This design was run with a modified .lib file in place of the original IHP SG13G2 PDK's. Gate delays, capacitances and power were changed (see the excerpt below), so these are not the results of the original IHP SG13G2. The PDK's .lef, .gds and wire RC files are unchanged.

`config.mk`:
```
export PLATFORM = ihp-sg13g2
export DESIGN_NAME = controlador_baterias_flat
export DESIGN_NICKNAME = d
export VERILOG_FILES = /design/src/rtl/controlador_baterias_if.sv /design/src/rtl/controlador_baterias.sv /design/src/flat_wrapper.sv
export SDC_FILE = /design/constraint.sdc
export NUM_CORES = 1
export LEC_CHECK = 0
export BUFFER_PORTS_ARGS = -buffer_cell sg13g2_buf_2
export CORE_MARGIN = 17
export CORE_UTILIZATION = 42
export DETAILED_ROUTE_END_ITERATION = 7
export LIB_FILES = /design/modified/sg13g2_stdcell_typ_1p20V_25C.lib
export PLACE_DENSITY = 0.61
export SLEW_MARGIN = 20
export SYNTH_ARGS = -nofsm -noshare
export SYNTH_HDL_FRONTEND = slang
export SYNTH_SLANG_ARGS = --single-unit
```
`constraint.sdc`:
```
create_clock -name clk -period 1.4 [get_ports clk]
set_input_delay 0.07 -clock clk [delete_from_list [all_inputs] [get_ports clk]]
set_output_delay 0.07 -clock clk [all_outputs]
set_load 0.01 [all_outputs]
```
`src/rtl/controlador_baterias_if.sv`:
```
// Signal bundle between the battery charge sensors / manual request and the
// dual load-switch controller. The master side drives charges and requests.
interface controlador_baterias_if;
    logic [3:0] carga_bateria1;
    logic [3:0] carga_bateria2;
    logic       forzar_cambio;
    logic       habilitar_bateria1;
    logic       habilitar_bateria2;
    logic       bateria_activa;
    logic       conmutando;
    logic       alarma_sin_carga;
    logic [7:0] num_conmutaciones;
    logic [2:0] estado_dbg;

    modport master (
        output carga_bateria1, carga_bateria2, forzar_cambio,
        input  habilitar_bateria1, habilitar_bateria2, bateria_activa,
               conmutando, alarma_sin_carga, num_conmutaciones, estado_dbg
    );

    modport slave (
        input  carga_bateria1, carga_bateria2, forzar_cambio,
        output habilitar_bateria1, habilitar_bateria2, bateria_activa,
               conmutando, alarma_sin_carga, num_conmutaciones, estado_dbg
    );
endinterface

```
`src/rtl/controlador_baterias.sv`:
```
// Two-battery load selector: filtered low-charge detection with hysteresis and
// break-before-make switching through a programmable dead time.
module controlador_baterias #(
    parameter int UMBRAL_BAJO   = 2,
    parameter int HISTERESIS    = 2,
    parameter int CICLOS_FILTRO = 4,
    parameter int TIEMPO_MUERTO = 3
) (
    input logic                   clk,
    input logic                   rst,
    controlador_baterias_if.slave bus
);

    localparam int FW      = $clog2(CICLOS_FILTRO + 1);
    localparam int MAX_CNT = (CICLOS_FILTRO > TIEMPO_MUERTO) ? CICLOS_FILTRO : TIEMPO_MUERTO;
    localparam int CW      = $clog2(MAX_CNT + 1);

    localparam logic [3:0]    UMBRAL     = 4'(UMBRAL_BAJO);
    localparam logic [3:0]    RECUPERA   = 4'(UMBRAL_BAJO + HISTERESIS);
    localparam logic [FW-1:0] FILTRO_MAX = FW'(CICLOS_FILTRO);
    localparam logic [FW-1:0] FILTRO_SET = FW'(CICLOS_FILTRO - 1);
    localparam logic [CW-1:0] FIN_REPOSO = CW'(CICLOS_FILTRO);
    localparam logic [CW-1:0] FIN_MUERTO = CW'(TIEMPO_MUERTO - 1);

    typedef enum logic [2:0] {
        REPOSO    = 3'd0,
        ACTIVA_B1 = 3'd1,
        ACTIVA_B2 = 3'd2,
        MUERTO    = 3'd3,
        SIN_CARGA = 3'd4
    } estado_t;

    logic [3:0]    carga    [2];
    logic [FW-1:0] cnt_bajo [2];
    logic [1:0]    bajo;

    logic forzar_q, forzar_prev, pulso;

    estado_t       estado, estado_sig;
    logic          destino, destino_sig;
    logic [CW-1:0] cnt_tiempo, cnt_tiempo_sig;
    logic          bateria_activa_q;
    logic [7:0]    num_q;
    logic          cambia;

    assign carga[0] = bus.carga_bateria1;
    assign carga[1] = bus.carga_bateria2;

    // Low filter: the saturating counter counts consecutive low samples; between
    // the low threshold and the recovery level the flag simply holds.
    always_ff @(posedge clk or posedge rst) begin
        if (rst) begin
            for (int i = 0; i < 2; i++) cnt_bajo[i] <= '0;
            bajo <= '0;
        end else begin
            for (int i = 0; i < 2; i++) begin
                if (carga[i] <= UMBRAL) begin
                    if (cnt_bajo[i] != FILTRO_MAX) cnt_bajo[i] <= cnt_bajo[i] + FW'(1);
                    if (cnt_bajo[i] == FILTRO_SET) bajo[i] <= 1'b1;
                end else begin
                    cnt_bajo[i] <= '0;
                    if (carga[i] >= RECUPERA) bajo[i] <= 1'b0;
                end
            end
        end
    end

    // The request is registered, then the edge pulse itself is registered too,
    // so the FSM reacts on the second clock after forzar_cambio rises.
    always_ff @(posedge clk or posedge rst) begin
        if (rst) begin
            forzar_q    <= 1'b0;
            forzar_prev <= 1'b0;
            pulso       <= 1'b0;
        end else begin
            forzar_q    <= bus.forzar_cambio;
            forzar_prev <= forzar_q;
            pulso       <= forzar_q & ~forzar_prev;
        end
    end

    always_ff @(posedge clk or posedge rst) begin
        if (rst) begin
            estado           <= REPOSO;
            destino          <= 1'b0;
            cnt_tiempo       <= '0;
            bateria_activa_q <= 1'b0;
            num_q            <= 8'd0;
        end else begin
            estado     <= estado_sig;
            destino    <= destino_sig;
            cnt_tiempo <= cnt_tiempo_sig;
            if (cambia) begin
                bateria_activa_q <= (estado_sig == ACTIVA_B2);
                if (num_q != 8'hFF) num_q <= num_q + 8'd1;
            end
        end
    end

    always_comb begin
        estado_sig     = estado;
        destino_sig    = destino;
        cnt_tiempo_sig = cnt_tiempo;
        case (estado)
            REPOSO: begin
                if (cnt_tiempo == FIN_REPOSO) begin
                    cnt_tiempo_sig = '0;
                    if (!bajo[0])      estado_sig = ACTIVA_B1;
                    else if (!bajo[1]) estado_sig = ACTIVA_B2;
                    else               estado_sig = SIN_CARGA;
                end else begin
                    cnt_tiempo_sig = cnt_tiempo + CW'(1);
                end
            end
            ACTIVA_B1: begin
                if (bajo[0] && bajo[1]) begin
                    estado_sig = SIN_CARGA;
                end else if ((bajo[0] || pulso) && !bajo[1]) begin
                    estado_sig     = MUERTO;
                    destino_sig    = 1'b1;
                    cnt_tiempo_sig = '0;
                end
            end
            ACTIVA_B2: begin
                if (bajo[0] && bajo[1]) begin
                    estado_sig = SIN_CARGA;
                end else if ((bajo[1] || pulso) && !bajo[0]) begin
                    estado_sig     = MUERTO;
                    destino_sig    = 1'b0;
                    cnt_tiempo_sig = '0;
                end
            end
            MUERTO: begin
                if (cnt_tiempo == FIN_MUERTO) begin
                    cnt_tiempo_sig = '0;
                    // Fall back to the other battery if the target went low meanwhile.
                    if (destino == 1'b0) begin
                        if (!bajo[0])      estado_sig = ACTIVA_B1;
                        else if (!bajo[1]) estado_sig = ACTIVA_B2;
                        else               estado_sig = SIN_CARGA;
                    end else begin
                        if (!bajo[1])      estado_sig = ACTIVA_B2;
                        else if (!bajo[0]) estado_sig = ACTIVA_B1;
                        else               estado_sig = SIN_CARGA;
                    end
                end else begin
                    cnt_tiempo_sig = cnt_tiempo + CW'(1);
                end
            end
            SIN_CARGA: begin
                if (!bajo[0])      estado_sig = ACTIVA_B1;
                else if (!bajo[1]) estado_sig = ACTIVA_B2;
            end
            default: estado_sig = REPOSO;
        endcase
    end

    assign cambia = ((estado_sig == ACTIVA_B1) &&  bateria_activa_q) ||
                    ((estado_sig == ACTIVA_B2) && !bateria_activa_q);

    // Moore outputs decoded straight from the state register.
    assign bus.habilitar_bateria1 = (estado == ACTIVA_B1);
    assign bus.habilitar_bateria2 = (estado == ACTIVA_B2);
    assign bus.conmutando         = (estado == MUERTO);
    assign bus.alarma_sin_carga   = (estado == SIN_CARGA);
    assign bus.bateria_activa     = bateria_activa_q;
    assign bus.num_conmutaciones  = num_q;
    assign bus.estado_dbg         = estado;

endmodule

```
`src/flat_wrapper.sv`:
```
// flat-port wrapper written by rule: the top's interface ports become plain ports
module controlador_baterias_flat 
#(
    parameter int UMBRAL_BAJO   = 2,
    parameter int HISTERESIS    = 2,
    parameter int CICLOS_FILTRO = 4,
    parameter int TIEMPO_MUERTO = 3
)
  (clk, rst, bus_carga_bateria1, bus_carga_bateria2, bus_forzar_cambio, bus_habilitar_bateria1, bus_habilitar_bateria2, bus_bateria_activa, bus_conmutando, bus_alarma_sin_carga, bus_num_conmutaciones, bus_estado_dbg);
  controlador_baterias_if bus_i ();
  input logic clk;
  input logic rst;
  input wire logic [$bits(bus_i.carga_bateria1)-1:0] bus_carga_bateria1;
  input wire logic [$bits(bus_i.carga_bateria2)-1:0] bus_carga_bateria2;
  input wire logic [$bits(bus_i.forzar_cambio)-1:0] bus_forzar_cambio;
  output wire logic [$bits(bus_i.habilitar_bateria1)-1:0] bus_habilitar_bateria1;
  output wire logic [$bits(bus_i.habilitar_bateria2)-1:0] bus_habilitar_bateria2;
  output wire logic [$bits(bus_i.bateria_activa)-1:0] bus_bateria_activa;
  output wire logic [$bits(bus_i.conmutando)-1:0] bus_conmutando;
  output wire logic [$bits(bus_i.alarma_sin_carga)-1:0] bus_alarma_sin_carga;
  output wire logic [$bits(bus_i.num_conmutaciones)-1:0] bus_num_conmutaciones;
  output wire logic [$bits(bus_i.estado_dbg)-1:0] bus_estado_dbg;
  assign bus_i.carga_bateria1 = bus_carga_bateria1;
  assign bus_i.carga_bateria2 = bus_carga_bateria2;
  assign bus_i.forzar_cambio = bus_forzar_cambio;
  assign bus_habilitar_bateria1 = bus_i.habilitar_bateria1;
  assign bus_habilitar_bateria2 = bus_i.habilitar_bateria2;
  assign bus_bateria_activa = bus_i.bateria_activa;
  assign bus_conmutando = bus_i.conmutando;
  assign bus_alarma_sin_carga = bus_i.alarma_sin_carga;
  assign bus_num_conmutaciones = bus_i.num_conmutaciones;
  assign bus_estado_dbg = bus_i.estado_dbg;
  controlador_baterias #(.UMBRAL_BAJO(UMBRAL_BAJO), .HISTERESIS(HISTERESIS), .CICLOS_FILTRO(CICLOS_FILTRO), .TIEMPO_MUERTO(TIEMPO_MUERTO)) u_core (.clk(clk), .rst(rst), .bus(bus_i));
endmodule
```
`ihp-sg13g2_excerpts/config.mk`:
```
# From ihp-sg13g2/config.mk (excerpt)
# A value set with ?= is a default, which the design's own settings replace.
export DONT_USE_CELLS += \
sg13g2_lgcp_1 \
sg13g2_sighold \
sg13g2_slgcp_1 \
sg13g2_dfrbp_2
export IO_PLACER_V ?= Metal2
export IO_PLACER_H ?= Metal3
export MIN_ROUTING_LAYER    ?= Metal2
export MAX_ROUTING_LAYER    ?= Metal5
```
`ihp-sg13g2_excerpts/tech.lef`:
```
# From ihp-sg13g2/lef/sg13g2_tech.lef (excerpt)
LAYER Metal1
  TYPE ROUTING ;
  DIRECTION HORIZONTAL ;
  PITCH 0.42 ;
  WIDTH 0.16 ;
END Metal1
LAYER Metal2
  TYPE ROUTING ;
  DIRECTION VERTICAL ;
  PITCH 0.48 ;
  WIDTH 0.20 ;
END Metal2
LAYER Metal3
  TYPE ROUTING ;
  DIRECTION HORIZONTAL ;
  PITCH 0.42 ;
  WIDTH 0.20 ;
END Metal3
LAYER Metal4
  TYPE ROUTING ;
  DIRECTION VERTICAL ;
  PITCH 0.48 ;
  WIDTH 0.20 ;
END Metal4
LAYER Metal5
  TYPE ROUTING ;
  DIRECTION HORIZONTAL ;
  PITCH 0.42 ;
  WIDTH 0.20 ;
END Metal5
# From ihp-sg13g2/lef/sg13g2_stdcell.lef (excerpt)
SITE CoreSite
  CLASS CORE ;
  SIZE 0.48 BY 3.78 ;
END CoreSite
```
`ihp-sg13g2_excerpts/setRC.tcl`:
```
# From ihp-sg13g2/setRC.tcl (excerpt)
# Resistance in kohm and capacitance in pF, per um of wire. Final timing uses extracted values instead.
set_layer_rc -layer Metal2 -resistance 2.53519E-03 -capacitance 1.69121E-04
set_layer_rc -layer Metal3 -resistance 1.54329E-03 -capacitance 1.82832E-04
set_layer_rc -layer Metal4 -resistance 6.31424E-04 -capacitance 1.66454E-04
set_layer_rc -layer Metal5 -resistance 6.84051E-04 -capacitance 8.57431E-05
set_wire_rc -signal -resistance 2.07259E-03 -capacitance 1.73072E-04
set_wire_rc -clock -resistance 2.48603E-03 -capacitance 1.44812E-04
```
`ihp-sg13g2_excerpts/modified/cells.lib`:
```
/* modified .lib: these are not the original PDK's values */
/* Excerpt of the modified library that the flow read. It holds, for a selection of cell families,
   the type with the most total area after synthesis of the first run. It also covers part of the
   worst setup path after layout of the first run. Some of that path's arcs have their delay table,
   with only the index points near the path's slews and loads. Of an arc's conditions, only those
   that set its delay on the path are kept. The other tables are samples, cut to their first index
   points. Other cells, attributes and tables are omitted. */
/* /design/modified/sg13g2_stdcell_typ_1p20V_25C.lib (modified) */
library (sg13g2_stdcell_typ_1p20V_25C) {
  delay_model : table_lookup;
  capacitive_load_unit (1,pf);
  leakage_power_unit : "1pW";
  time_unit : "1ns";
  voltage_unit : "1V";
  nom_voltage : 1.2;
  power_lut_template (POWER_7x7ds1) {
    variable_1 : input_transition_time;
    variable_2 : total_output_net_capacitance;
  }
  lu_table_template (TIMING_DELAY_7x7ds1) {
    variable_1 : input_net_transition;
    variable_2 : total_output_net_capacitance;
  }
  power_lut_template (passive_POWER_7x1ds1) {
    variable_1 : input_transition_time;
  }
  cell (sg13g2_a22oi_1) {
    area : 10.8486;
    cell_leakage_power : 66.6552;
    pin (Y) {
      direction : "output";
      function : "!((A1*A2)+(B1*B2))";
      max_capacitance : 0.3;
      timing () {
        related_pin : "A2";
        timing_sense : negative_unate;
        timing_type : combinational;
        when : "(A1 * B1)";
        cell_fall (TIMING_DELAY_7x7ds1) {
          index_1 ("0.0186, 0.0966");
          index_2 ("0.001, 0.0234");
          values ( \
            "0.038222, 0.113248", \
            "0.0620712, 0.14274" \
          );
        }
      }
    }
    pin (A1) {
      direction : "input";
      capacitance : 0.00338293;
    }
    pin (A2) {
      direction : "input";
      capacitance : 0.0033743;
    }
    pin (B1) {
      direction : "input";
      capacitance : 0.00331128;
    }
    pin (B2) {
      direction : "input";
      capacitance : 0.00328678;
    }
  }
  cell (sg13g2_and2_1) {
    area : 9.072;
    cell_leakage_power : 103.208;
    pin (X) {
      direction : "output";
      function : "(A*B)";
      max_capacitance : 0.3;
      timing () {
        related_pin : "B";
        timing_sense : positive_unate;
        timing_type : combinational;
        cell_rise (TIMING_DELAY_7x7ds1) {
          index_1 ("0.0186, 0.0966");
          index_2 ("0.001, 0.0234");
          values ( \
            "0.0403927, 0.079633", \
            "0.0580157, 0.097706" \
          );
        }
      }
    }
    pin (A) {
      direction : "input";
      capacitance : 0.00325448;
    }
    pin (B) {
      direction : "input";
      capacitance : 0.00324623;
    }
  }
  cell (sg13g2_buf_1) {
    area : 7.2576;
    pin (X) {
      direction : "output";
      function : "A";
      max_capacitance : 0.3;
      timing () {
        related_pin : "A";
        timing_sense : positive_unate;
        timing_type : combinational;
        cell_rise (TIMING_DELAY_7x7ds1) {
          index_1 ("0.0966, 0.174");
          index_2 ("0.001, 0.0234, 0.039");
          values ( \
            "0.0539333, 0.0969982, 0.125369", \
            "0.0674622, 0.111006, 0.139323" \
          );
        }
      }
    }
    pin (A) {
      direction : "input";
      capacitance : 0.00235393;
    }
  }
  cell (sg13g2_buf_8) {
    area : 23.5872;
    cell_leakage_power : 318.637;
    pin (X) {
      direction : "output";
      function : "A";
      max_capacitance : 2.4;
    }
    pin (A) {
      direction : "input";
      capacitance : 0.00890841;
    }
  }
  cell (sg13g2_dfrbpq_1) {
    area : 48.9888;
    cell_leakage_power : 280.784;
    pin (Q) {
      direction : "output";
      function : "IQ";
      max_capacitance : 0.3;
      timing () {
        related_pin : "CLK";
        timing_sense : non_unate;
        timing_type : rising_edge;
        cell_rise (TIMING_DELAY_7x7ds1) {
          index_1 ("0.0186, 0.0966");
          index_2 ("0.0234, 0.039");
          values ( \
            "0.210478, 0.251628", \
            "0.246717, 0.287977" \
          );
        }
      }
    }
    pin (CLK) {
      direction : "input";
      capacitance : 0.00384986;
      internal_power () {
        rise_power (passive_POWER_7x1ds1) {
          index_1 ("0.0186, 0.0966");
          values ( \
            "0.00872697, 0.0084218" \
          );
        }
      }
    }
    pin (D) {
      direction : "input";
      capacitance : 0.00197327;
    }
    pin (RESET_B) {
      direction : "input";
      capacitance : 0.00707046;
    }
    ff (IQ,IQN) {
      clear : "RESET_B'";
      clocked_on : "CLK";
      next_state : "D";
    }
  }
  cell (sg13g2_inv_1) {
    area : 5.4432;
    cell_leakage_power : 51.0326;
    pin (Y) {
      direction : "output";
      function : "!(A)";
      max_capacitance : 0.3;
      timing () {
        related_pin : "A";
        timing_sense : negative_unate;
        timing_type : combinational;
        cell_rise (TIMING_DELAY_7x7ds1) {
          index_1 ("0.0186, 0.0966");
          index_2 ("0.001, 0.0234");
          values ( \
            "0.0166574, 0.0687665", \
            "0.0322651, 0.103177" \
          );
        }
      }
    }
    pin (A) {
      direction : "input";
      capacitance : 0.00412913;
    }
  }
  cell (sg13g2_nand2_1) {
    area : 7.2576;
    cell_leakage_power : 51.9972;
    pin (Y) {
      direction : "output";
      function : "!(A*B)";
      max_capacitance : 0.3;
      timing () {
        related_pin : "A";
        timing_sense : negative_unate;
        timing_type : combinational;
        cell_rise (TIMING_DELAY_7x7ds1) {
          index_1 ("0.0186, 0.0966, 0.174");
          index_2 ("0.001, 0.0234, 0.039");
          values ( \
            "0.0152211, 0.0581964, 0.0871643", \
            "0.0292828, 0.0867737, 0.116775", \
            "0.0363001, 0.109416, 0.143001" \
          );
        }
      }
      internal_power () {
        related_pin : "B";
        rise_power (POWER_7x7ds1) {
          index_1 ("0.0186, 0.0966, 0.174");
          index_2 ("0.001, 0.0234, 0.039");
          values ( \
            "0.00170715, 0.00183627, 0.00181467", \
            "0.00157364, 0.00171714, 0.00172169", \
            "0.00167546, 0.00166317, 0.00169565" \
          );
        }
      }
    }
    pin (A) {
      direction : "input";
      capacitance : 0.00303023;
    }
    pin (B) {
      direction : "input";
      capacitance : 0.00312703;
    }
  }
  cell (sg13g2_nor3_1) {
    area : 9.072;
    cell_leakage_power : 58.9521;
    pin (Y) {
      direction : "output";
      function : "!(A+B+C)";
      max_capacitance : 0.3;
    }
    pin (A) {
      direction : "input";
      capacitance : 0.00301098;
    }
    pin (B) {
      direction : "input";
      capacitance : 0.00302226;
    }
    pin (C) {
      direction : "input";
      capacitance : 0.00289876;
    }
  }
  cell (sg13g2_nor3_2) {
    area : 16.3296;
    pin (Y) {
      direction : "output";
      function : "!(A+B+C)";
      max_capacitance : 0.6;
      timing () {
        related_pin : "B";
        timing_sense : negative_unate;
        timing_type : combinational;
        cell_rise (TIMING_DELAY_7x7ds1) {
          index_1 ("0.0186, 0.0966, 0.174");
          index_2 ("0.001, 0.0468");
          values ( \
            "0.0478762, 0.199352", \
            "0.0660403, 0.220881", \
            "0.0768157, 0.240259" \
          );
        }
      }
    }
    pin (A) {
      direction : "input";
      capacitance : 0.00575969;
    }
    pin (B) {
      direction : "input";
      capacitance : 0.0057518;
    }
    pin (C) {
      direction : "input";
      capacitance : 0.00557185;
    }
  }
  cell (sg13g2_o21ai_1) {
    area : 9.072;
    cell_leakage_power : 53.1888;
    pin (Y) {
      direction : "output";
      function : "!((A1+A2)*B1)";
      max_capacitance : 0.3;
      timing () {
        related_pin : "A1";
        timing_sense : negative_unate;
        timing_type : combinational;
        cell_fall (TIMING_DELAY_7x7ds1) {
          index_1 ("0.0186, 0.0966");
          index_2 ("0.001, 0.0234");
          values ( \
            "0.0268788, 0.0820027", \
            "0.0424631, 0.102402" \
          );
        }
      }
      internal_power () {
        related_pin : "B1";
        rise_power (POWER_7x7ds1) {
          index_1 ("0.0186, 0.0966");
          index_2 ("0.001, 0.0234");
          values ( \
            "0.00105295, 0.00137225", \
            "0.00095759, 0.0012255" \
          );
        }
      }
    }
    pin (A1) {
      direction : "input";
      capacitance : 0.00384357;
    }
    pin (A2) {
      direction : "input";
      capacitance : 0.00380828;
    }
    pin (B1) {
      direction : "input";
      capacitance : 0.00365898;
    }
  }
  cell (sg13g2_or2_1) {
    area : 9.072;
    cell_leakage_power : 63.1923;
    pin (X) {
      direction : "output";
      function : "(A+B)";
      max_capacitance : 0.3;
      timing () {
        related_pin : "A";
        timing_sense : positive_unate;
        timing_type : combinational;
        cell_rise (TIMING_DELAY_7x7ds1) {
          index_1 ("0.0186, 0.0966, 0.174");
          index_2 ("0.001, 0.0234, 0.039");
          values ( \
            "0.0535484, 0.116224, 0.157485", \
            "0.0888539, 0.152027, 0.193338", \
            "0.111622, 0.175621, 0.216894" \
          );
        }
      }
    }
    pin (A) {
      direction : "input";
      capacitance : 0.00241938;
    }
    pin (B) {
      direction : "input";
      capacitance : 0.00225118;
    }
  }
  cell (sg13g2_xnor2_1) {
    area : 14.5152;
    cell_leakage_power : 85.6975;
    pin (Y) {
      direction : "output";
      function : "!(A^B)";
      max_capacitance : 0.3;
    }
    pin (A) {
      direction : "input";
      capacitance : 0.00646506;
    }
    pin (B) {
      direction : "input";
      capacitance : 0.00585156;
    }
  }
  cell (sg13g2_xor2_1) {
    area : 14.5152;
    pin (X) {
      direction : "output";
      function : "(A^B)";
      max_capacitance : 0.3;
      timing () {
        related_pin : "B";
        timing_sense : positive_unate;
        timing_type : combinational;
        when : "!A";
        cell_rise (TIMING_DELAY_7x7ds1) {
          index_1 ("0.0186, 0.0966");
          index_2 ("0.001, 0.0234, 0.039");
          values ( \
            "0.0464125, 0.126075, 0.181175", \
            "0.0658291, 0.146838, 0.202405" \
          );
        }
      }
    }
    pin (A) {
      direction : "input";
      capacitance : 0.00660706;
    }
    pin (B) {
      direction : "input";
      capacitance : 0.00590595;
    }
  }
}
```
Results with the modified .lib:
The excerpt's cells in the synthesized netlist of the first run
{"lib_cell": "dfrbpq_1", "count": 27, "area_um2": 1322.7}
{"lib_cell": "o21ai_1", "count": 15, "area_um2": 136.1}
{"lib_cell": "nand2_1", "count": 15, "area_um2": 108.9}
{"lib_cell": "xnor2_1", "count": 7, "area_um2": 101.6}
{"lib_cell": "inv_1", "count": 15, "area_um2": 81.6}
{"lib_cell": "nor3_1", "count": 9, "area_um2": 81.6}
{"lib_cell": "a22oi_1", "count": 7, "area_um2": 75.9}
{"lib_cell": "buf_8", "count": 3, "area_um2": 70.8}
{"lib_cell": "or2_1", "count": 7, "area_um2": 63.5}
{"lib_cell": "nor3_2", "count": 3, "area_um2": 49.0}
{"lib_cell": "xor2_1", "count": 2, "area_um2": 29.0}
{"lib_cell": "and2_1", "count": 3, "area_um2": 27.2}
{"lib_cell": "other types (18)", "count": 53, "area_um2": 520.7}
{"lib_cell": "all cells", "count": 166, "area_um2": 2668.7}

Cell delays on the worst setup path of the routed design of the first run
Extracted parasitics: loads include the wires, and delays are computed at the effective capacitance, not at the whole load.
{"block": "layout_path_start", "path_type": "register -> register", "launch_clock_arrival_ns": 0.1250}
{"lib_cell": "dfrbpq_1", "arc": "CLK->Q", "edge_in_out": "rise->rise", "input_wire_delay_ns": 0.0000, "input_transition_ns": 0.0342, "output_load_pF": 0.0371, "arc_delay_ns": 0.2535}
{"lib_cell": "buf_1", "arc": "A->X", "edge_in_out": "rise->rise", "input_wire_delay_ns": 0.0004, "input_transition_ns": 0.1477, "output_load_pF": 0.0265, "arc_delay_ns": 0.1117}
{"lib_cell": "and2_1", "arc": "B->X", "edge_in_out": "rise->rise", "input_wire_delay_ns": 0.0003, "input_transition_ns": 0.0744, "output_load_pF": 0.0051, "arc_delay_ns": 0.0603}
{"lib_cell": "o21ai_1", "arc": "A1->Y", "edge_in_out": "rise->fall", "input_wire_delay_ns": 0.0000, "input_transition_ns": 0.0201, "output_load_pF": 0.0049, "arc_delay_ns": 0.0368}
{"lib_cell": "a221oi_1", "arc": "A1->Y", "edge_in_out": "fall->rise", "input_wire_delay_ns": 0.0000, "input_transition_ns": 0.0287, "output_load_pF": 0.0116, "arc_delay_ns": 0.1626}
{"lib_cell": "and3_1", "arc": "B->X", "edge_in_out": "rise->rise", "input_wire_delay_ns": 0.0001, "input_transition_ns": 0.1624, "output_load_pF": 0.0043, "arc_delay_ns": 0.0915}
{"lib_cell": "a22oi_1", "arc": "A2->Y", "edge_in_out": "rise->fall", "input_wire_delay_ns": 0.0000, "input_transition_ns": 0.0221, "output_load_pF": 0.0070, "arc_delay_ns": 0.0593}
{"lib_cell": "buf_1", "arc": "A->X", "edge_in_out": "fall->fall", "input_wire_delay_ns": 0.0000, "input_transition_ns": 0.0524, "output_load_pF": 0.0386, "arc_delay_ns": 0.1014}
{"lib_cell": "nor3_2", "arc": "B->Y", "edge_in_out": "fall->rise", "input_wire_delay_ns": 0.0008, "input_transition_ns": 0.0812, "output_load_pF": 0.0089, "arc_delay_ns": 0.0891}
{"lib_cell": "xor2_1", "arc": "B->X", "edge_in_out": "rise->rise", "input_wire_delay_ns": 0.0001, "input_transition_ns": 0.0713, "output_load_pF": 0.0054, "arc_delay_ns": 0.0755}
{"block": "layout_capture", "arrival_time_ns": 1.1686, "required_time_ns": 1.4126, "path_slack_ns": 0.2440}

Results with the modified .lib:
==> Implementation_results.wiki, run 1 <==
{| class="wikitable"
! Metric !! Value
|-
| Outcome || finished, final reports clean
|-
| Antenna-violating nets left || 0
|-
| Cell with the largest stage delay on the worst path || sg13g2_dfrbpq_1
|-
| Clock-pin transition on the worst setup and hold timing paths || 0.03 ns
|-
| Synthesized netlist cell count || 166
|-
| CP most frequent cell || sg13g2_buf_1
|-
| Tap cell instance count || 0
|-
| Placed standard-cell area || 2880 sq um
|-
| Count of non-filler cells in the finished layout || 204
|-
| Master cell of the clock root buffer || sg13g2_buf_4
|-
| Die Outline Area || 12900 sq um
|-
| Initial Utilization || 44.6%
|-
| Largest net degree at the start of global routing || 9
|-
| Amount of wire on Metal4 after detailed routing || 152 um
|-
| Nets || 216
|-
| Area fraction of the dominant cell type after synthesis || 49.6%
|-
| Slowest cell delay on critical path || 0.25 ns
|-
| Worst path cell trace || buf_1 > and2_1 > o21ai_1 > a221oi_1 > and3_1 > a22oi_1 > buf_1 > nor3_2 > xor2_1
|-
| Power density of the placed cells || 681 nW/um^2
|-
| Overall routing resource usage || 4.97%
|-
| Pin slew with the least headroom to its limit || 0.183 ns
|-
| Largest fanout on the critical path || 8
|-
| Total count of hold-check failures in the final report || 0
|-
| Finished Cell Area || 2980 sq um
|-
| Die Span X || 114 um
|-
| Cell count after placement || 197
|-
| Distinct cell type count of the synthesized netlist || 30
|-
| Final cycle utilization of the critical path || 82.6%
|-
| Total inserted antenna cells || 0
|-
| Total overflow reported by the global router || 0
|-
| Clock latency reported for the late side of the worst-skew pair || 0.13 ns
|-
| Pins Over Slew Limit || 0
|-
| Top-level I/O count || 27
|-
| Maximum clock insertion buffer count || 2
|-
| Max Cap Violations || 0
|-
| Dominant combinational cell family by area after synthesis || simple AND/OR/NAND/NOR gates
|-
| Post-detailed-route DRC marker count || 0
|-
| Wire per inst || 21.5 um
|-
| Fraction of layout instances using a drive strength above 1 || 19.1%
|-
| Required time of the worst setup path || 1.41 ns
|-
| Proportion of synthesized area in mux cells || 0%
|-
| Total wire length after detailed routing || 4380 um
|-
| Total Negative Setup Slacks || 0 ns
|-
| First drt pass iteration count || 4
|-
| Core area || 5990 sq um
|-
| Number of antenna violations at the first check in global routing || 0
|-
| Die span in y || 114 um
|-
| Simple-gate area share of the yosys netlist || 27.6%
|-
| Leakage power || 0.165 uW
|-
| Yosys warning total || 1
|-
| Amount of wire on Metal3 after detailed routing || 1960 um
|-
| Weighted congestion reported at the end of routability-driven placement || 0.504
|-
| Rows || 20
|-
| Clock Skew || 0.00190 ns
|-
| Class of the most critical setup path || reg -> reg
|-
| Largest cells by area after synthesis || sg13g2_dfrbpq_1 (50%), sg13g2_o21ai_1 (5.1%), sg13g2_nand2_1 (4.1%), sg13g2_xnor2_1 (3.8%), sg13g2_inv_1 (3.1%)
|-
| Global-route wire length before repair || 7080 um
|-
| Largest area contributor in the netlist || sg13g2_dfrbpq_1
|-
| Via density || 6.05
|-
| Critical Path End Type || flip-flop
|-
| Vias in the first global route || 1240
|-
| HPWL after detailed placement || 3440 um
|-
| Worst min path class || in -> reg
|-
| IR drop worst, VDD || 0.00843 V
|-
| Synthesized area divided by synthesized cell count || 16.1 sq um
|-
| Layout Area Growth over Synthesis || 11.6%
|-
| Headroom to the max-slew limit || 92.7%
|-
| Num CTS Buffers || 5
|-
| Area of all sequential standard cells || 1320 sq um
|-
| Post-layout power || 2030 uW
|-
| Max-fanout violation count || 0
|-
| Wire length the detailed router placed on Metal2 || 2270 um
|-
| Xor/xnor cell area share of the yosys netlist || 4.90%
|-
| Vias || 1234
|-
| Synthesized netlist net count || 177
|-
| Starting DRC count in detailed routing || 71
|-
| Max H-tree Level || 2
|-
| Clk sinks || 27
|-
| Share of the core filled with cells in the final layout || 49.8%
|-
| Timing-limited maximum frequency || 865 MHz
|-
| Area fraction in compound gates after synthesis || 11.7%
|-
| Final worst path period need || 1.16 ns
|-
| CP startpoint kind || flip-flop
|-
| Data arrival time of the critical path || 1.17 ns
|-
| Netlist Area Pre-Place || 2670 sq um
|-
| RSZ-0062 raised after global routing || false
|-
| Count of port buffers added during placement || 26
|-
| Seq cells post-synth || 27
|-
| TritonCTS clock tree || done
|-
| Area used by multi-input combinational logic || 1180 sq um
|-
| Count of buffers added by post-CTS timing repair for setup || 0
|-
| Finish-stage setup viols || 0
|-
| Register area share after synthesis || 49.6%
|-
| FILL cells || 359
|}
==> kinds of logic after synthesis <==
group,after synthesis
xor+xnor,9
buf+inv,19
flops,27
simple gates,79
compound gates,32
==> path summary, 6_finish.rpt <==
kind                                          startpoint                         endpoint  slack [ns]  depth (start not counted)
worst min-delay path               bus_carga_bateria1[2]                   u_core.bajo[0]        0.08                          4
min in group asynchronous                            rst                     u_core.pulso        0.28                          3
worst max-delay path            u_core.bus.estado_dbg[0]  u_core.bus.num_conmutaciones[3]        0.24                          9
worst min register to register           u_core.forzar_q               u_core.forzar_prev        0.20                          0
max in group asynchronous                            rst         u_core.bus.estado_dbg[1]        0.90                          4
worst max register to register  u_core.bus.estado_dbg[0]  u_core.bus.num_conmutaciones[3]        0.24                          9
==> cells in the final DEF, fill, tap and decap left out, drive strengths merged, types with 3 or more instances in the layout <==
| master | n |
|---|---|
| buf | 40 |
| dfrbpq | 27 |
| inv | 16 |
| nand2 | 16 |
| o21ai | 15 |
| nor2 | 13 |
| nor3 | 12 |
| nand2b | 9 |
| a21oi | 8 |
| or2 | 8 |
| a22oi | 7 |
| xnor2 | 7 |
| nor2b | 6 |
| and2 | 3 |
| nand3b | 3 |
==> where the power goes <==
part | internal, uW | total (uW) | switching, uW
clock | 98.2 | 289 | 191
sequential | 963 | 1060 | 96.3
combinational | 240 | 679 | 439
==> per-layer routing <==
| layer | share of wire (%) | global-route usage, % | up-vias |
|---|---|---|---|
| Metal1 | - | - | 660 |
| Metal2 | 52 | 12.7 | 549 |
| Metal3 | 45 | 7.63 | 25 |
| Metal4 | 3.5 | 0.223 | 0 |
| Metal5 | 0 | 0 | - |
==> registers in the layout, summed over array words and instances, names as in the netlist <==
signal                        flops
u_core.bus.num_conmutaciones      8
u_core.forzar_q                   1
u_core.bus.bateria_activa         1
u_core.cnt_bajo                   6
u_core.bus.estado_dbg             3
u_core.cnt_tiempo                 3
u_core.forzar_prev                1
u_core.pulso                      1
u_core.bajo                       2
u_core.destino                    1
==> per-stage QoR <==
stage,hold WS (ns),setup WS (ns)
global route,0.0788,0.138
finish,0.0816,0.244
CTS,0.00235,0.238
global placement,0.140,0.311
floorplan,0.101,0.430
detailed placement,0.140,0.255
==> Yosys cell counts, drive strengths merged <==
cell type  number
and2            3
and3            2
nand3           2
or4             1
nand2b          9
a21o            1
nor2           13
nor4            2
nand2          16
a22oi           7
a21oi           8
a221oi          1
nand3b          3
buf             4
dfrbpq         27
inv            15
o21ai          15
nand4           1
or2             8
xnor2           7
and4            1
nor3           12
nor2b           6
xor2            2
==> final cells by class <==
cell class              count  share of cell area [%]
inverters                  15                    2.74
repair buffers             36                    10.7
clock inverters             1                   0.183
flip-flops and latches     27                    44.4
clock buffers               5                    2.44
multi-input cells         120                    39.6
==> worst max-delay path: cells and delay by family (launching register included) <==
kind	cells	cell delay, ns
flops	1	0.25
buf+inv	2	0.21
xor+xnor	1	0.08
compound gates	3	0.26
simple gates	3	0.24
==> timing repair <==
item | CTS | global route
resized for setup | 0 | 0
endpoints found under the hold margin | 0 | 1
hold buffers | 0 | 1
(Power assumes the default switching activity.)
==> run 2: changes to the inputs <==
ABC_AREA = 1   (was not set)
clock period = 1.1 ns   (was 1.4 ns; I/O delays follow)
Results with the modified .lib:
==> run 2 against run 1 <==
Effect of this change:
- count of clock-buffer cells in the layout did not move
- largest cell class unchanged
- synthesized cell count rose by 11%
- global-route usage rose by 0.058 points
- worst hold slack got worse by 0.0036 ns
- first-iteration DRC count fell by 23%
- critical endpoint is now u_core.bus.num_conmutaciones[5]
- critical path type unchanged
- combinational power rose by 31%
- highest routed layer unchanged
- clock power rose by 28%
- via count fell by 1.1%
- sequential cell count did not move
- register-to-register slack got worse by 0.16 ns
==> Implementation_results.wiki, run 2 <==
{| class="wikitable"
! Metric !! Value
|-
| R2R Path Start || u_core.bus.estado_dbg[2]
|-
| Total overflow reported by the global router || 0 (unchanged)
|-
| Master cell of the clock root buffer || sg13g2_buf_4
|-
| Netlist Area Pre-Place || 2700 sq um (+1.2%)
|-
| Max-fanout violation count || 0 (unchanged)
|-
| Worst reg-to-reg path cell count || 10 (+1)
|-
| Final worst setup slack || 0.0853 ns (-0.159 ns)
|-
| Launch point of the worst hold path || bus_carga_bateria1[2]
|-
| Vias || 1221 (-1.1%)
|-
| Pins Over Slew Limit || 0 (unchanged)
|-
| Class of the most critical setup path || reg -> reg
|-
| Largest cells by area after synthesis || sg13g2_dfrbpq_1 (49%), sg13g2_nand2_1 (8.6%), sg13g2_nand3_1 (6.4%), sg13g2_o21ai_1 (5.4%), sg13g2_nand2_2 (4.8%)
|-
| Weighted congestion reported at the end of routability-driven placement || 0.486 (-3.5%)
|-
| Initial Utilization || 44.8% (+0.24 points)
|-
| Flip-flop count of the largest register, all copies and words added || 8 (unchanged)
|-
| Die Span X || 114 um (+0.40%)
|-
| Top-level I/O count || 27 (unchanged)
|-
| Wire per inst || 20.0 um (-6.8%)
|-
| Max H-tree Level || 2 (unchanged)
|-
| Clock latency reported for the late side of the worst-skew pair || 0.13 ns (about the same)
|-
| Vias in the first global route || 1225 (-1.2%)
|-
| Yosys warning total || 1 (unchanged)
|-
| Rows || 20 (unchanged)
|-
| Synthesized netlist cell count || 184 (+11%)
|-
| Antenna-violating nets left || 0 (unchanged)
|-
| Outcome || finished, final reports clean
|-
| IR drop worst, VDD || 0.0139 V (+66%)
|-
| Finish-stage setup viols || 0 (unchanged)
|-
| Starting DRC count in detailed routing || 55 (-23%)
|-
| Area fraction of the dominant cell type after synthesis || 49.0% (-0.57 points)
|-
| Overall routing resource usage || 5.03% (+0.058 points)
|-
| Largest net degree at the start of global routing || 9 (unchanged)
|-
| Cell with the largest stage delay on the worst path || sg13g2_dfrbpq_1
|-
| TritonCTS clock tree || done
|-
| Most frequent cell after synthesis || sg13g2_nand2_1
|-
| Register area share after synthesis || 49.0% (-0.57 points)
|-
| Post-detailed-route DRC marker count || 0 (unchanged)
|-
| Count of buffers added by post-CTS timing repair for setup || 0 (unchanged)
|-
| Data arrival time of the critical path || 1.03 ns (-0.14 ns)
|-
| Instance count along the most critical hold path || 4 (unchanged)
|-
| Slowest cell delay on critical path || 0.29 ns (+0.04 ns)
|-
| Total Negative Setup Slacks || 0 ns (unchanged)
|-
| Largest fanout on the critical path || 8 (unchanged)
|-
| Timing-limited maximum frequency || 985 MHz (+14%)
|-
| Clock-pin transition on the worst setup and hold timing paths || 0.04 ns (about the same)
|-
| Total wire length after detailed routing || 4440 um (+1.4%)
|-
| Required time of the worst setup path || 1.12 ns (-0.29 ns)
|-
| Nets || 234 (+8.3%)
|-
| Tap cell instance count || 0 (unchanged)
|-
| Pin slew with the least headroom to its limit || 0.199 ns (+0.0164 ns)
|-
| Fraction of layout instances using a drive strength above 1 || 27.0% (+7.9 points)
|-
| Via density || 5.50 (-9.1%)
|-
| Worst path cell trace || inv_4 > nand3_1 > inv_2 > nand2_2 > and3_1 > nand4_1 > nand2_2 > buf_1 > nand3_1 > nand2_1
|-
| Count of port buffers added during placement || 26 (unchanged)
|-
| Layout Area Growth over Synthesis || 13.0%
|-
| Die span in y || 114 um (+0.40%)
|-
| First drt pass iteration count || 4 (unchanged)
|-
| Largest area contributor in the netlist || sg13g2_dfrbpq_1
|-
| Seq cells post-synth || 27 (unchanged)
|-
| Synthesized netlist net count || 195 (+10%)
|-
| Register-to-Register Setup Slack || 0.09 ns (-0.16 ns)
|-
| Worst min path class || in -> reg
|-
| Ys flop type || sg13g2_dfrbpq_1
|-
| Max Cap Violations || 0 (unchanged)
|-
| Clock Skew || 0.00419 ns (+0.00228 ns)
|-
| Headroom to the max-slew limit || 92.1% (-0.65 points)
|-
| Num CTS Buffers || 5 (unchanged)
|-
| Post-layout power || 2650 uW (+31%)
|-
| Synthesized area divided by synthesized cell count || 14.7 sq um (-8.7%)
|-
| Count of non-filler cells in the finished layout || 222 (+8.8%)
|-
| Die Outline Area || 13000 sq um (+0.81%)
|-
| HPWL after detailed placement || 3530 um (+2.6%)
|-
| Final cycle utilization of the critical path || 92.2% (+9.7 points)
|-
| Most frequent standard cell in the layout excluding fill and tap cells || sg13g2_nand2_1
|-
| Clk sinks || 27 (unchanged)
|-
| RSZ-0062 raised after global routing || false
|-
| Distinct cell type count of the synthesized netlist || 24 (-20%)
|-
| R2r endpoint || u_core.bus.num_conmutaciones[5]
|-
| Final worst path period need || 1.01 ns (-0.141 ns)
|-
| Global-route wire length before repair || 7160 um (+1.0%)
|-
| Worst hold margin || 0.0780 ns (-0.00358 ns)
|-
| Number of antenna violations at the first check in global routing || 0 (unchanged)
|-
| Commonest cells after routing, fill and taps aside || sg13g2_nand2_1 (32), sg13g2_dfrbpq_1 (27), sg13g2_buf_2 (26)
|-
| Leakage power || 0.163 uW (-0.96%)
|-
| Pre-CTS setup slack || 0.0937 ns (-0.161 ns)
|-
| Cell count after placement || 215 (+9.1%)
|-
| CP startpoint kind || flip-flop
|-
| Hold endpoint || u_core.bajo[0]
|-
| Critical Path End Type || flip-flop
|-
| Total count of hold-check failures in the final report || 0 (unchanged)
|-
| Maximum clock insertion buffer count || 2 (unchanged)
|-
| Total inserted antenna cells || 0 (unchanged)
|-
| Core area || 6020 sq um (+0.61%)
|-
| Most common library cells after synthesis || sg13g2_nand2_1 (32), sg13g2_dfrbpq_1 (27), sg13g2_inv_1 (20)
|-
| Power density of the placed cells || 870 nW/um^2 (+28%)
|}
[run 2: worst max path at each step]
stage | startpoint | end | slack, ns
CTS | u_core.bus.estado_dbg[2] | u_core.bus.num_conmutaciones[5] | 0.09
global route | u_core.bus.estado_dbg[2] | u_core.bus.num_conmutaciones[5] | 0.001
detailed placement | u_core.bus.estado_dbg[2] | u_core.bus.num_conmutaciones[5] | 0.09
finish | u_core.bus.estado_dbg[2] | u_core.bus.num_conmutaciones[5] | 0.09
floorplan | u_core.bus.estado_dbg[2] | u_core.bus.num_conmutaciones[5] | 0.22
global placement | u_core.bus.estado_dbg[2] | u_core.bus.num_conmutaciones[5] | 0.11
[run 2: cell type report]
type | instances | area [sq um]
clock buffer | 5 | 72.6
timing repair buffer | 33 | 296
clock inverter | 1 | 5.44
sequential | 27 | 1320
fill | 365 | 2970
inverter | 28 | 174
multi-input combinational | 128 | 1180
[run 2: cells by family (layout without fill, tap and decap cells)]
group                  after synthesis  count (layout)  share of synthesized area [%]
AO/OA/AOI/OAI                       21              21                           7.19
buffers and inverters               29              67                           7.33
AND/OR/NAND/NOR                    100             100                           32.7
XOR/XNOR                             7               7                           3.76
flip-flops                          27              27                           49.0
[run 2: what timing repair did]
| action | 4_1_cts | 5_1_grt |
|---|---|---|
| endpoints found under the hold margin | 1 | 0 |
| hold buffers | 1 | 0 |
| endpoints found under the setup margin | 0 | 0 |
| gates resized for setup | 0 | 0 |
[run 2: worst max-delay path: cells and delay by family (launching register included)]
kind	cells	cell delay, ns
flip-flops	1	0.29
buffers and inverters	3	0.19
AND/OR/NAND/NOR	7	0.43
[run 2: through the flow]
stage / utilization, % / area, sq um
global placement: 49.1 / 2960
floorplan: - / 2700
CTS: 50.6 / 3050
detailed placement: 49.1 / 2960
global route: 50.6 / 3050
finish: 50.6 / 3050
[run 2: per-layer routing]
metal	vias up	routed length (um)	global-route usage [%]
Metal5	-	0	0
Metal4	0	17	0
Metal3	8	1930	7.77
Metal2	529	2500	13.0
Metal1	684	-	-
[run 2: where the power goes]
group          internal, uW  total (uW)  switching (uW)
registers              1250        1400             145
clock network           125         369             244
logic                   296         890             594
total                  1670        2650             982
==> run 3: changes to the inputs <==
PLACE_DENSITY = not set   (was 0.61)
Results with the modified .lib:
==> run 3 against run 2 <==
Effect of this change:
- first-iteration DRC count grew 56%
- cell count grew 0.45%
- fmax grew 1.3%
- via count shrank 0.57%
- wire length shrank 4.3%
- sequential cell count is the same
- power shrank 0.30%
- count of clock-buffer cells in the layout is the same
- largest cell class unchanged
- worst hold slack gained 0.00088 ns
- clock skew is essentially flat
==> Implementation_results.wiki, run 3 (same netlist as run 2, synthesis figures left out) <==
{| class="wikitable"
! Metric !! Value
|-
| Outcome || finished, final reports clean
|-
| Clock latency reported for the late side of the worst-skew pair || 0.13 ns (about the same)
|-
| Class of the most critical setup path || reg -> reg
|-
| Commonest cells after routing, fill and taps aside || sg13g2_nand2_1 (32), sg13g2_buf_2 (26), sg13g2_dfrbpq_1 (26)
|-
| Leakage power || 0.164 uW (+0.27%)
|-
| Data arrival time of the critical path || 1.02 ns (about the same)
|-
| IR drop worst, VDD || 0.00753 V (-46%)
|-
| Worst path cell trace || inv_4 > nor3_2 > nand2_2 > nand2_2 > nor2_2 > nand2_1 > nand4_1 > nand2_2 > buf_1 > nand3_1 > nand2_1
|-
| Placed standard-cell area || 2960 sq um (+0.25%)
|-
| Die Span X || 114 um (unchanged)
|-
| Area of all sequential standard cells || 1320 sq um (+0.14%)
|-
| Tap cell instance count || 0 (unchanged)
|-
| Clock-pin transition on the worst setup and hold timing paths || 0.04 ns (about the same)
|-
| Total wire length after detailed routing || 4250 um (-4.3%)
|-
| R2R Path Start || u_core.bus.estado_dbg[0]
|-
| Instance count along the most critical hold path || 4 (unchanged)
|-
| Worst hold margin || 0.0789 ns (+0.000879 ns)
|-
| Count of buffers added by post-CTS timing repair for setup || 0 (unchanged)
|-
| Post-layout power || 2650 uW (-0.30%)
|-
| Slowest cell delay on critical path || 0.27 ns (-0.02 ns)
|-
| Post-detailed-route DRC marker count || 0 (unchanged)
|-
| Timing-limited maximum frequency || 998 MHz (+1.3%)
|-
| RSZ-0062 raised after global routing || false
|-
| Final cycle utilization of the critical path || 91.1% (-1.2 points)
|-
| Antenna-violating nets left || 0 (unchanged)
|-
| HPWL after detailed placement || 3340 um (-5.5%)
|-
| Nets || 235 (+0.43%)
|-
| Starting DRC count in detailed routing || 86 (+56%)
|-
| Overall routing resource usage || 4.87% (-0.15 points)
|-
| Master cell of the clock root buffer || sg13g2_buf_4
|-
| Worst reg-to-reg path cell count || 11 (+1)
|-
| Launch point of the worst hold path || bus_carga_bateria2[3]
|-
| Area used by multi-input combinational logic || 1180 sq um (unchanged)
|-
| Max-fanout violation count || 0 (unchanged)
|-
| Global-route wire length before repair || 7060 um (-1.4%)
|-
| Weighted congestion reported at the end of routability-driven placement || 0.507 (+4.2%)
|-
| Pins Over Slew Limit || 0 (unchanged)
|-
| First drt pass iteration count || 3 (-1)
|-
| Vias in the first global route || 1323 (+8.0%)
|-
| Die span in y || 114 um (unchanged)
|-
| Worst min path class || in -> reg
|-
| Layout Area Growth over Synthesis || 13.3%
|-
| Core area || 6020 sq um (unchanged)
|-
| Final worst setup slack || 0.0983 ns (+0.0131 ns)
|-
| Hold endpoint || u_core.bajo[1]
|-
| Die Outline Area || 13000 sq um (unchanged)
|-
| FILL cells || 358 (-1.9%)
|-
| Clk sinks || 27 (unchanged)
|-
| Register-to-Register Setup Slack || 0.1 ns (about the same)
|-
| Required time of the worst setup path || 1.12 ns (about the same)
|-
| Power density of the placed cells || 865 nW/um^2 (-0.60%)
|-
| Critical Path End Type || flip-flop
|-
| Critical path buffer and inverter count || 2 (-1)
|-
| Rows || 20 (unchanged)
|-
| Wire per inst || 19.1 um (-4.7%)
|-
| Headroom to the max-slew limit || 92.4% (+0.35 points)
|-
| Count of port buffers added during placement || 26 (unchanged)
|-
| Fraction of layout instances using a drive strength above 1 || 27.4% (+0.33 points)
|-
| Finish-stage setup viols || 0 (unchanged)
|-
| Cell with the largest stage delay on the worst path || sg13g2_dfrbpq_1
|-
| Top cell family by delay on the critical path || simple AND/OR/NAND/NOR gates
|-
| Clock Skew || 0.00448 ns (+0.000297 ns)
|-
| Max Cap Violations || 0 (unchanged)
|-
| CP startpoint kind || flip-flop
|-
| Final worst path period need || 1.00 ns (-0.0131 ns)
|-
| TritonCTS clock tree || done
|-
| Total count of hold-check failures in the final report || 0 (unchanged)
|-
| Initial Utilization || 44.8% (unchanged)
|-
| Most frequent standard cell in the layout excluding fill and tap cells || sg13g2_nand2_1
|-
| Vias || 1214 (-0.57%)
|-
| Pre-CTS setup slack || 0.0917 ns (-0.00197 ns)
|-
| Flip-flop count of the largest register, all copies and words added || 8 (unchanged)
|-
| Total inserted antenna cells || 0 (unchanged)
|-
| Maximum clock insertion buffer count || 2 (unchanged)
|-
| Max H-tree Level || 2 (unchanged)
|-
| Total overflow reported by the global router || 0 (unchanged)
|-
| Finished Cell Area || 3060 sq um (+0.30%)
|-
| Num CTS Buffers || 5 (unchanged)
|-
| R2r endpoint || u_core.bus.num_conmutaciones[4]
|-
| Largest net degree at the start of global routing || 9 (unchanged)
|-
| Top-level I/O count || 27 (unchanged)
|-
| Pin slew with the least headroom to its limit || 0.190 ns (-0.00885 ns)
|-
| Via density || 5.44 (-1.0%)
|-
| Total Negative Setup Slacks || 0 ns (unchanged)
|-
| CP most frequent cell || sg13g2_nand2_2
|-
| Largest fanout on the critical path || 6 (-2)
|-
| Number of antenna violations at the first check in global routing || 0 (unchanged)
|}
run 3: cell count changes in the layout (fill, tap and decap cells not counted), sizes merged:
cell  change
buf       +1
run 3: worst max-delay path by stage:
stage	from	end	slack, ns	depth (start not counted)
6_report	u_core.bus.estado_dbg[0]	u_core.bus.num_conmutaciones[4]	0.1	11
5_1_grt	u_core.bus.estado_dbg[0]	u_core.bus.num_conmutaciones[4]	0.02	11
4_1_cts	u_core.bus.estado_dbg[2]	u_core.bus.num_conmutaciones[4]	0.08	10
3_5_place_dp	u_core.bus.estado_dbg[2]	u_core.bus.num_conmutaciones[5]	0.09	11
3_3_place_gp	u_core.bus.estado_dbg[2]	u_core.bus.num_conmutaciones[5]	0.1	11
2_1_floorplan	u_core.bus.estado_dbg[2]	u_core.bus.num_conmutaciones[5]	0.22	11
run 3: layer usage:
metal	part of all wire [%]	vias up	global-route usage [%]	wire length, um
Metal1	-	685	-	-
Metal3	49	2	8.56	2100
Metal5	0	-	0	0
Metal4	0.14	0	0	6
Metal2	50	527	11.2	2150
run 3: worst register-to-register path, delay by kind of cell (launching register included):
| kind | cells | stage delay [ns] |
|---|---|---|
| buffers and inverters | 2 | 0.14 |
| DFF | 1 | 0.27 |
| and+or+nand+nor | 9 | 0.48 |
run 3: final cells by class:
type | count | area share, %
clock buffers | 5 | 2.37
clock inverters | 1 | 0.178
inverters | 28 | 5.69
multi-input cells | 128 | 38.6
flip-flops and latches | 27 | 43.3
repair buffers | 34 | 9.91
run 3: metrics by stage:
step	instances	utilization, %
final	223	50.8
after global routing	223	50.8
after CTS	223	50.8
after detailed placement	216	49.2
after global placement	216	49.2
after floorplan	184	-
run 3: power breakdown:
group | internal (uW) | switching, uW | total, uW
clock | 125 | 248 | 373
combinational | 296 | 577 | 873
sequential | 1250 | 150 | 1400
total | 1670 | 974 | 2650
run 3: timing repair:
| item | 4_1_cts | 5_1_grt |
|---|---|---|
| resized for setup | 0 | 1 |
| endpoints found under the setup margin | 0 | 4 |
| endpoints found under the hold margin | 1 | 0 |
| hold buffers | 1 | 0 |
